$ cat config.mk
export PLATFORM = asap7
export DESIGN_NAME = i2c_target
export DESIGN_NICKNAME = d
export VERILOG_FILES = /design/src/rtl/i2c_target.sv
export SDC_FILE = /design/constraint.sdc
export NUM_CORES = 1
export LEC_CHECK = 0
export ABC_AREA = 1
export BUFFER_PORTS_ARGS = -buffer_cell BUFx2_ASAP7_75t_R
export CORE_AREA = 1 1 11.2 11.4
export CORNER = TC
export CTS_CLUSTER_SIZE = 14
export DETAILED_ROUTE_END_ITERATION = 7
export DIE_AREA = 0 0 12.2 12.4
export GPL_TIMING_DRIVEN = 0
export SYNTH_ARGS = -nofsm -noshare
export SYNTH_HDL_FRONTEND = slang
export SYNTH_SLANG_ARGS = --single-unit
$ cat constraint.sdc
# times in ps, capacitances in fF
create_clock -name clk -period 871 [get_ports clk]
set_input_delay 174.2 -clock clk [delete_from_list [all_inputs] [get_ports clk]]
set_output_delay 174.2 -clock clk [all_outputs]
set_load 1 [all_outputs]
$ cat src/rtl/i2c_target.sv
// i2c_target: I2C responder giving I2C masters pointer-based read/write access to a register file.
// Writes load the pointer and then store bytes; reads return bytes from the pointer. Both auto-increment.
module i2c_target #(
    parameter logic [6:0] TARGET_ADDR = 7'h42,
    parameter int         HOLD_CYCLES = 8
) (
    input  logic       clk,
    input  logic       reset,
    input  logic       scl_in,
    input  logic       sda_in,
    output logic       sda_oe,
    output logic       busy,
    output logic [7:0] reg_addr,
    output logic [7:0] reg_wdata,
    output logic       reg_write,
    output logic       reg_read,
    input  logic [7:0] reg_rdata
);
    localparam int HW = $clog2(HOLD_CYCLES + 1);

    typedef enum logic [3:0] {
        IDLE, ADDR, ADDR_ACK, PTR, PTR_ACK, WDATA, WDATA_ACK, RDATA, RDATA_ACK, IGNORE
    } state_t;

    state_t         state_q, state_d;
    logic [2:0]     scl_s_q, sda_s_q, cnt_q, cnt_d;
    logic [6:0]     sr_q, sr_d;
    logic [7:0]     tx_q, tx_d, addr_q, addr_d, wdata_q, wdata_d;
    logic [HW-1:0]  hold_q, hold_d;
    logic           oe_q, oe_d, busy_q, busy_d, rw_q, rw_d;
    logic           write_q, write_d, read_q, read_d, pend_q, pend_d;
    logic           rise, fall, start, stop, sda_bit, last, ack_exit;
    logic [7:0]     byte_in;

    // Bits [1:0] synchronise the pads; bit 2 is the previous level for edge detection.
    assign rise     = scl_s_q[1] & ~scl_s_q[2];
    assign fall     = ~scl_s_q[1] & scl_s_q[2];
    assign start    = scl_s_q[1] & scl_s_q[2] & sda_s_q[2] & ~sda_s_q[1];
    assign stop     = scl_s_q[1] & scl_s_q[2] & ~sda_s_q[2] & sda_s_q[1];
    assign sda_bit  = sda_s_q[1];
    assign byte_in  = {sr_q, sda_bit};
    assign last     = cnt_q == 3'd7;
    // ACK slots span one extra SCL rise; leave on the fall that follows it.
    assign ack_exit = fall && cnt_q == 3'd1;

    assign sda_oe    = oe_q & ~reset;
    assign busy      = busy_q;
    assign reg_addr  = addr_q;
    assign reg_wdata = wdata_q;
    assign reg_write = write_q;
    assign reg_read  = read_q;

    always_comb begin
        state_d = state_q;
        cnt_d   = rise ? cnt_q + 3'd1 : cnt_q;
        sr_d    = rise ? byte_in[6:0] : sr_q;
        tx_d    = read_q ? reg_rdata : tx_q;
        hold_d  = fall ? HW'(HOLD_CYCLES) : (hold_q != '0 ? hold_q - HW'(1) : hold_q);
        oe_d    = oe_q;
        busy_d  = busy_q;
        rw_d    = rw_q;
        addr_d  = write_q ? addr_q + 8'd1 : addr_q;
        wdata_d = wdata_q;
        write_d = 1'b0;
        read_d  = pend_q;
        pend_d  = 1'b0;
        if (hold_q == HW'(1))
            oe_d = (state_q inside {ADDR_ACK, PTR_ACK, WDATA_ACK}) || (state_q == RDATA && !tx_q[7]);
        case (state_q)
            ADDR: if (rise && last) begin
                if (byte_in[7:1] == TARGET_ADDR) begin
                    state_d = ADDR_ACK;
                    busy_d  = 1'b1;
                    rw_d    = byte_in[0];
                    read_d  = byte_in[0];
                end else begin
                    state_d = IGNORE;
                end
            end
            ADDR_ACK: if (ack_exit) begin
                state_d = rw_q ? RDATA : PTR;
                cnt_d   = '0;
            end
            PTR: if (rise && last) begin
                addr_d  = byte_in;
                state_d = PTR_ACK;
            end
            PTR_ACK, WDATA_ACK: if (ack_exit) begin
                state_d = WDATA;
                cnt_d   = '0;
            end
            WDATA: if (rise && last) begin
                write_d = 1'b1;
                wdata_d = byte_in;
                state_d = WDATA_ACK;
            end
            RDATA: begin
                if (fall) tx_d = {tx_q[6:0], 1'b0};
                if (rise && last) state_d = RDATA_ACK;
            end
            RDATA_ACK: begin
                // The pointer advances on NACK as well, so it always ends past the last byte read.
                if (rise) begin
                    addr_d  = addr_q + 8'd1;
                    pend_d  = !sda_bit;
                    state_d = sda_bit ? IGNORE : RDATA_ACK;
                end
                if (ack_exit) begin
                    state_d = RDATA;
                    cnt_d   = '0;
                end
            end
            default: ;
        endcase
        if (start || stop) begin
            state_d = start ? ADDR : IDLE;
            cnt_d   = '0;
            oe_d    = 1'b0;
            busy_d  = 1'b0;
            pend_d  = 1'b0;
        end
    end

    always_ff @(posedge clk or posedge reset) begin
        if (reset) begin
            state_q <= IDLE;
            scl_s_q <= 3'b111;
            sda_s_q <= 3'b111;
            cnt_q   <= '0;
            sr_q    <= '0;
            tx_q    <= '0;
            hold_q  <= '0;
            oe_q    <= 1'b0;
            busy_q  <= 1'b0;
            rw_q    <= 1'b0;
            addr_q  <= '0;
            wdata_q <= '0;
            write_q <= 1'b0;
            read_q  <= 1'b0;
            pend_q  <= 1'b0;
        end else begin
            state_q <= state_d;
            scl_s_q <= {scl_s_q[1:0], scl_in};
            sda_s_q <= {sda_s_q[1:0], sda_in};
            cnt_q   <= cnt_d;
            sr_q    <= sr_d;
            tx_q    <= tx_d;
            hold_q  <= hold_d;
            oe_q    <= oe_d;
            busy_q  <= busy_d;
            rw_q    <= rw_d;
            addr_q  <= addr_d;
            wdata_q <= wdata_d;
            write_q <= write_d;
            read_q  <= read_d;
            pend_q  <= pend_d;
        end
    end
endmodule

==> results of run 1 <==
[power groups by stage]
stage | clock, mW | combinational [mW] | sequential (mW)
after detailed placement | 0 | 0.109 | 0.0988
final | 0.0351 | 0.108 | 0.0963
after global placement | 0 | 0.107 | 0.0988
after floorplan | 0 | 0.0964 | 0.0967
after global routing | 0.0377 | 0.115 | 0.0980
after CTS | 0.0362 | 0.109 | 0.0966
[cell families (layout without fill, tap and decap cells)]
group | Yosys count | after routing | synth area share, %
compound gates | 72 | 72 | 17.3
flops | 54 | 54 | 44.8
other cells | 1 | 54 | 0.0956
buf+inv | 71 | 111 | 8.03
xor+xnor | 7 | 7 | 2.45
simple gates | 128 | 128 | 27.3
[worst max path at each step]
stage | endpoint | slack (ps) | depth (start not counted)
2_1_floorplan | scl_s_q[0] | 481 | 1
3_3_place_gp | sda_s_q[2] | 404 | 2
3_5_place_dp | sda_oe | 474 | 3
4_1_cts | reg_write | 453 | 3
5_1_grt | reg_write | 444 | 3
6_report | reg_write | 457 | 3
[metrics by stage]
step	setup slack, ps	area (sq um)	instances	power [mW]	hold WS, ps
3_3_place_gp	404	52.5	493	0.206	46.9
4_1_cts	453	53.7	502	0.242	45.9
6_report	457	53.7	502	0.240	45.0
2_1_floorplan	481	48.1	386	0.193	46.6
5_1_grt	444	53.7	502	0.250	48.1
3_5_place_dp	474	53.0	495	0.207	47.8
[Yosys cell counts, drive strengths merged]
master     number  share of area, %
AOI211          3               1.1
OR4             2              0.45
BUF             6               1.2
OA211           1              0.26
XNOR2           2              0.70
AOI22           3              0.96
OAI22           6               1.9
OA21            6               1.3
AOI21          10               2.6
TIEHI           1             0.096
NOR3            1              0.64
AND2           15               3.0
NOR2           36               7.8
NAND2          34               7.3
OR3            11               2.1
NAND3           3               1.1
OAI21          13               3.3
DFFASRHQN      54                45
AO21           29               5.6
XOR2            5               1.8
INV            65               6.8
AND3           25               4.8
AND4            1              0.22
AO32            1              0.26
[area by class of cell]
class,count,area [sq um]
plain buffers,6,0.569
clock buffers,6,0.569
clock inverters,1,0.117
fillers,581,50.4
inverters,65,3.12
multi-input cells,207,21.5
flip-flops and latches,54,20.5
well taps,76,2.22
tie cells,54,2.36
repair buffers,33,2.76
[worst max-delay path, stage by stage, from the launching register on]
cell         delay [ps]
DFFASRHQNx1          63
BUFx2                34
INVx1                47
BUFx2                34
[routing by layer]
layer	part of all wire, %	vias to the layer above
M1	-	1190
M2	41	1676
M3	50	94
M4	5.8	24
M5	2.9	0
M6	0	0
M7	0	-
[state kept, by name, indices dropped and copies added, names as in the netlist, 3 cells and up]
register	cells
scl_s_q	3
state_q	4
cnt_q	3
sda_s_q	3
reg_wdata	8
hold_q	4
reg_addr	8
tx_q	8
sr_q	7
[placed cells by master, fill, tap and decap left out, types with 6 or more instances in the layout]
master / instances
TIEHIx1: 54
AND3x1: 24
DFFASRHQNx1: 54
OAI21x1: 13
NOR2x1: 29
AND2x2: 14
BUFx2: 39
NAND2x2: 6
AOI21x1: 10
INVx1: 55
NOR2x2: 7
NAND2x1: 28
OR3x1: 11
OAI22x1: 6
AO21x1: 27
OA21x2: 6
==> metrics.txt, run 1 <==
clock root cell BUFx2; post-DR wirelength/cell 1.52 microns; part of the power in registers 40.2%; Final Critical Period 414 ps; Longest Clk Path Bufs 2; hold path depth 1; Yosys cell types 36; Resize count post-CTS 0; fmax 2410 MHz; worst reg2reg path depth 10; internal power 0.139 mW; CP startpoint kind register; GR Overflow Total 0; r2r setup slk 555 ps; critical hold path startpoint scl_s_q[0]; first-pass GRT wire length 1280 microns; PortBufs 31; final WL 764 microns; Worst EP required 697 ps; Mapped Area 45.7 sq um; max-cap check violation count 0; largest net degree at the start of global routing 20; Crit Path Max Fanout 9; Reg clk slew, reported paths 49 ps; CTS hold repair buffers 0; worst hold path type reg -> reg; WHS Endpoint scl_s_q[1]; M3 usage 13.4%; Via density 5.94; I/O pin cnt 32; H-Tree Depth 2; WL M3 382 microns; number of global-route vias before repair 2859; core area 104 sq um; Area Overhead vs Synth 17.5%; Vert. Die Dim 12.4 microns; Clock Latency Late Sink 61 ps; Clk pwr share 14.6%; total negative slack 0 ps; Worst Setup Path Type reg -> out; DIE AREA 151 sq um; Via Count 2984; Final Cycle Share 47.6%; DRT Pass-1 Iters 4; #FFs+latches synth 54; CP startpoint reg_write; fin nets 438; CTS tree done; Ant. Diodes 0; WL M2 315 microns; post-route ant nets 0; # DRC 0; Mean Syn Cell Area 0.137 sq um; Detailed Route Iter0 Violations 130; CTS buffer count 5; DP HPWL 609 microns; M4 wire len 44 microns; Power Density 4460 nW/um^2; final setup fails 0; status finished, final reports clean; Layout Utilization 51.6%; Placer Congestion 0.520; element type at the critical path end primary output; Worst VDD drop 0.00171 V; Total GRT Usage 6.48%; Gate power share 45.2%; net load switching power 0.100 mW; Final Skew 6.89 ps; post-synthesis sequential area ratio 44.8%; Ys Warns 1; Switching Share 41.9%; Leak Pwr 38.5 nW; final hold violations 0; WP data arrival 240 ps; Die Wd 12.2 microns; M2 Use GR 14.8%; Reg2Reg Launch Point state_q[2]; slew of the pin with the lowest slew margin 94.2 ps; Starting Density 43.9%; site row count 38; Slew headroom 70.6%; setup repair bufs after CTS 0; gate count of the mapped netlist 333; layout cell share with drive strength beyond 1 23.9%; Reg-to-Reg End reg_addr[5]; Slew Viols, Final 0; M4 usage 1.74%; Clock Sinks 54; busiest layer in global routing M2; RSZ-0062 raised after global routing false
No activity file was read; power rests on OpenSTA's default activity.
==> inputs of run 2 (changes only) <==
PLACE_DENSITY = 0.67   (was not set)
clock period = 364 ps   (was 871 ps; I/O delays follow)
==> run 2 against run 1 <==
Via count decreased by 0.27%; flip-flop and latch count unchanged; register-to-register slack worse by 510 ps; clock power up 150%; power rose by 140%; global-route usage rose by 0.13 points; first-iteration DRC count down 46%; sequential power is 140% higher; critical path depth is 7 higher; utilization grew 0.25 points; sequential share of layout area down 0.19 points; die area unchanged; critical endpoint is now reg_addr[5].
==> metrics.txt, run 2 (synthesized netlist as in run 1, its figures left out) <==
Worst path slowest cell DFFASRHQNx1; status finished, final reports clean; final setup margin 45.4 ps; Clock Sinks 54; Crit Path Max Fanout 6; Reg2Reg Launch Point state_q[2]; Reg clk slew, reported paths 52 ps; element type at the critical path end register; Slew Viols, Final 0; final WL 791 microns; total negative slack 0 ps; Tot Pwr 0.577 mW; WP data arrival 366 ps; Slew headroom 74.7%; worst hold path type in -> async; Leak Pwr 38.8 nW; post-route ant nets 0; RSZ-0062 raised after global routing false; slew of the pin with the lowest slew margin 80.8 ps; Total GRT Usage 6.60%; Crit path largest cell delay 94 ps; Layout Utilization 51.8%; Detailed Route Iter0 Violations 70; Final Cycle Share 87.5%; CTS tree done; Die Wd 12.2 microns; Worst VDD drop 0.00367 V; final cell count without fillers 505; I/O pin cnt 32; r2r setup slk 45 ps; Via density 5.89; CP startpoint state_q[2]; layout cell share with drive strength beyond 1 24.5%; Via Count 2976; PortBufs 31; commonest non-fill, non-tap cells in the layout INVx1 (55), DFFASRHQNx1 (54), TIEHIx1 (54), BUFx2 (41), NOR2x1 (29); Final Critical Period 319 ps; core area 104 sq um; CTS buffer count 5; largest net degree at the start of global routing 26; number of global-route vias before repair 2868; Placer Congestion 0.540; Ant. Diodes 0; DP HPWL 613 microns; DIE AREA 151 sq um; post-DR wirelength/cell 1.57 microns; CP startpoint kind register; Starting Density 43.9%; clock root cell BUFx2; Clock Latency Late Sink 62 ps; setup repair bufs after CTS 0; Vert. Die Dim 12.4 microns; Final Skew 8.35 ps; Critical path destination reg_addr[5]; crit-path cells INVx2, NOR2x2, NAND2x2, INVx4, NAND2x2, INVx5, NOR2x2, INVx3, AO21x2, NAND2x2; pre-CTS setup slack 48.5 ps; Reg-to-Reg End reg_addr[5]; DRT Pass-1 Iters 4; Area Overhead vs Synth 18.0%; Post-Place Cells 495; max-cap check violation count 0; Power Density 10700 nW/um^2; Longest Clk Path Bufs 2; fin nets 440; Worst EP required 411 ps; fmax 3140 MHz; # DRC 0; Worst path most repeated cell NAND2x2; final setup fails 0; GR Overflow Total 0; most common cell after layout, fill and taps aside INVx1; Worst Setup Path Type reg -> reg; site row count 38; final hold violations 0; first-pass GRT wire length 1310 microns; H-Tree Depth 2; worst reg2reg path depth 10
## run 2: changes by cell type in the layout (fill, tap and decap cells not counted), sizes merged
cell  change
BUF       +2
INV       +1
## run 2: repair_timing
action	CTS	global route
hold buffers	0	2
hold endpoints to repair	0	2
gates resized for setup	0	0
## run 2: stage by stage
| step | instance area (sq um) | hold WS (ps) |
|---|---|---|
| 2_1_floorplan | 48.1 | 46.6 |
| 3_3_place_gp | 52.5 | 47.4 |
| 3_5_place_dp | 53.1 | 47.4 |
| 4_1_cts | 53.8 | 0.137 |
| 5_1_grt | 54.0 | 13.9 |
| 6_report | 54.0 | 17.4 |
## run 2: worst min path at each step
stage | from | end | depth (start not counted)
finish | reset | tx_q[3] | 2
global route | scl_in | scl_s_q[0] | 2
CTS | scl_in | scl_s_q[0] | 1
detailed placement | scl_s_q[0] | scl_s_q[1] | 1
global placement | scl_s_q[0] | scl_s_q[1] | 1
floorplan | scl_s_q[0] | scl_s_q[1] | 1
## run 2: power by group
group / switching (mW) / internal, mW / leakage, nW
Combinational: 0.143 / 0.117 / 29.5
Sequential: 0.0423 / 0.189 / 8.47
Clock: 0.0591 / 0.0269 / 0.836
Total: 0.244 / 0.333 / 38.8
## run 2: layer usage
layer | wire (microns) | global-route usage (%) | share of wire (%) | up-vias
M1 | - | - | - | 1195
M2 | 317 | 15.3 | 40 | 1639
M3 | 404 | 13.7 | 51 | 114
M4 | 45 | 1.53 | 5.7 | 28
M5 | 24 | 1.74 | 3.0 | 0
M6 | 0 | 0 | 0 | 0
M7 | 0 | 0 | 0 | -
## run 2: final cells by class
cell class	instances	area, sq um
Fill cell	568	50.2
Multi-Input combinational cell	207	21.5
Sequential cell	54	20.5
Inverter	65	3.12
Timing Repair Buffer	35	2.96
Tie cell	54	2.36
Tap cell	76	2.22
Buffer	6	0.569
Clock buffer	6	0.539
Clock inverter	2	0.204
## run 2: critical path: cells and delay by family, from the launching register on
kind	cells	cell delay, ps
simple gates	5	104
flops	1	94
buf+inv	4	74
compound gates	1	29
==> inputs of run 3 (changes only) <==
CORE_AREA = 1.2 1.2 11.4 11.6   (was 1 1 11.2 11.4)
DIE_AREA = 0 0 12.6 12.8   (was 0 0 12.2 12.4)
==> run 3 against run 2 <==
Combinational power about the same; flip-flop and latch count unchanged; clock skew decreased by 1.6 ps; critical path type unchanged; highest routed layer unchanged.
==> metrics.txt, run 3 (synthesized netlist as in run 1, its figures left out) <==
status finished, final reports clean; PortBufs 31; Clock Latency Late Sink 61 ps; Switching Share 42.2%; Final Skew 6.73 ps; Final Critical Period 318 ps; crit-path cells INVx2, NOR2x2, NAND2x2, INVx4, NAND2x2, INVx5, NOR2x2, INVx3, AO21x2, NAND2x2; Worst Setup Path Type reg -> reg; Gate power share 45.1%; Clk pwr share 14.9%; clock root cell BUFx2; Via Count 3045; DP Area 53.1 sq um; Die Wd 12.6 microns; Ant. Diodes 0; Reg clk slew, reported paths 51 ps; fmax 3150 MHz; Starting Density 45.1%; total negative slack 0 ps; Fill cells 545; number of global-route vias before repair 2928; part of the power in registers 40.0%; Area Overhead vs Synth 18.0%; Longest Clk Path Bufs 2; element type at the critical path end register; Slew headroom 75.1%; Final Instance Area 54.0 sq um; final setup fails 0; largest net degree at the start of global routing 22; Via density 6.05; site row count 37; Crit Path Max Fanout 6; Crit path max-delay family simple AND/OR/NAND/NOR gates; Leak Pwr 38.8 nW; H-Tree Depth 2; post-route ant nets 0; Crit path largest cell delay 94 ps; layout cell share with drive strength beyond 1 24.5%; Final Cycle Share 87.3%; CTS buffer count 5; post-DR wirelength/cell 1.54 microns; Worst EP required 413 ps; Vert. Die Dim 12.8 microns; internal power 0.333 mW; Worst VDD drop 0.00420 V; I/O pin cnt 32; final hold violations 0; final WL 777 microns; Detailed Route Iter0 Violations 57; GR Overflow Total 0; CP startpoint kind register; CP Buf/Inv Count 4; slew of the pin with the lowest slew margin 79.6 ps; Worst path most repeated cell NAND2x2; most common cell after layout, fill and taps aside INVx1; core area 101 sq um; Placer Congestion 0.550; Clock Sinks 54; commonest non-fill, non-tap cells in the layout INVx1 (55), DFFASRHQNx1 (54), TIEHIx1 (54), BUFx2 (41), NOR2x1 (29); first-pass GRT wire length 1330 microns; # DRC 0; WP data arrival 367 ps; Total GRT Usage 6.18%; Power Density 10700 nW/um^2; RSZ-0062 raised after global routing false; Slew Viols, Final 0; DIE AREA 161 sq um; worst hold path type in -> async; DRT Pass-1 Iters 4; net load switching power 0.243 mW; Worst path slowest cell DFFASRHQNx1; fin nets 440; CTS tree done; Resize count post-CTS 0; max-cap check violation count 0; DP HPWL 617 microns
==> run 3: cell count changes in the layout (fill, tap and decap cells not counted) <==
cell and delta:
BUFx12f +1, BUFx12 -1
==> run 3: layout make-up <==
class	instances	area [sq um]	share of cell area (%)
buffer	6	0.569	1.05
sequential	54	20.5	37.9
clock inverter	2	0.204	0.378
clock buffer	6	0.539	1.00
inverter	65	3.12	5.78
tap	74	2.16	4.00
timing repair buffer	35	2.99	5.54
tie	54	2.36	4.38
multi-input combinational	207	21.5	39.9
==> run 3: metrics by stage <==
step	total power, mW	setup slack (ps)	instances	utilization, %	hold WS (ps)
6_report	0.576	46.4	503	53.2	18.1
5_1_grt	0.602	30.9	503	53.2	12.1
4_1_cts	0.579	46.7	501	53.1	0.834
3_5_place_dp	0.496	49.1	493	52.3	48.2
3_3_place_gp	0.492	-0.734	491	51.7	47.9
2_1_floorplan	0.462	73.0	386	-	46.6
==> run 3: final timing paths <==
path	from	to	slack, ps	cells after the start
max in group asynchronous	reset	reg_wdata[4]	250	4
hold reg to reg	sda_s_q[0]	sda_s_q[1]	41	1
min in group clk	sda_in	sda_s_q[0]	19	2
setup reg to reg	state_q[2]	reg_addr[5]	46	10
setup / recovery	state_q[2]	reg_addr[5]	46	10
hold / removal	reset	hold_q[0]	18	2
==> run 3: repair_timing <==
item | CTS | global route
setup buffers | 0 | 0
hold endpoints to repair | 0 | 2
endpoints found under the setup margin | 0 | 0
hold buffers | 0 | 2
==> run 3: worst register-to-register path, delay by kind of cell, from the launching register on <==
kind                   cells  stage delay [ps]
AOI/OAI and AO/OA          1               29
buffers and inverters      4               79
DFF                        1               94
and+or+nand+nor            5              105
==> run 3: layer usage <==
metal / track usage, % / vias to the layer above / routed length [microns]
M7: 0 / - / 0
M6: 0 / 0 / 0
M5: 1.77 / 0 / 23
M4: 1.93 / 26 / 45
M3: 12.7 / 120 / 396
M2: 13.7 / 1705 / 311
M1: - / 1194 / -
==> run 3: power groups by stage <==
stage	sequential, mW	clock (mW)	combinational [mW]
floorplan	0.231	0	0.231
global placement	0.236	0	0.256
detailed placement	0.237	0	0.259
CTS	0.231	0.0873	0.260
global route	0.234	0.0933	0.274
finish	0.231	0.0858	0.260
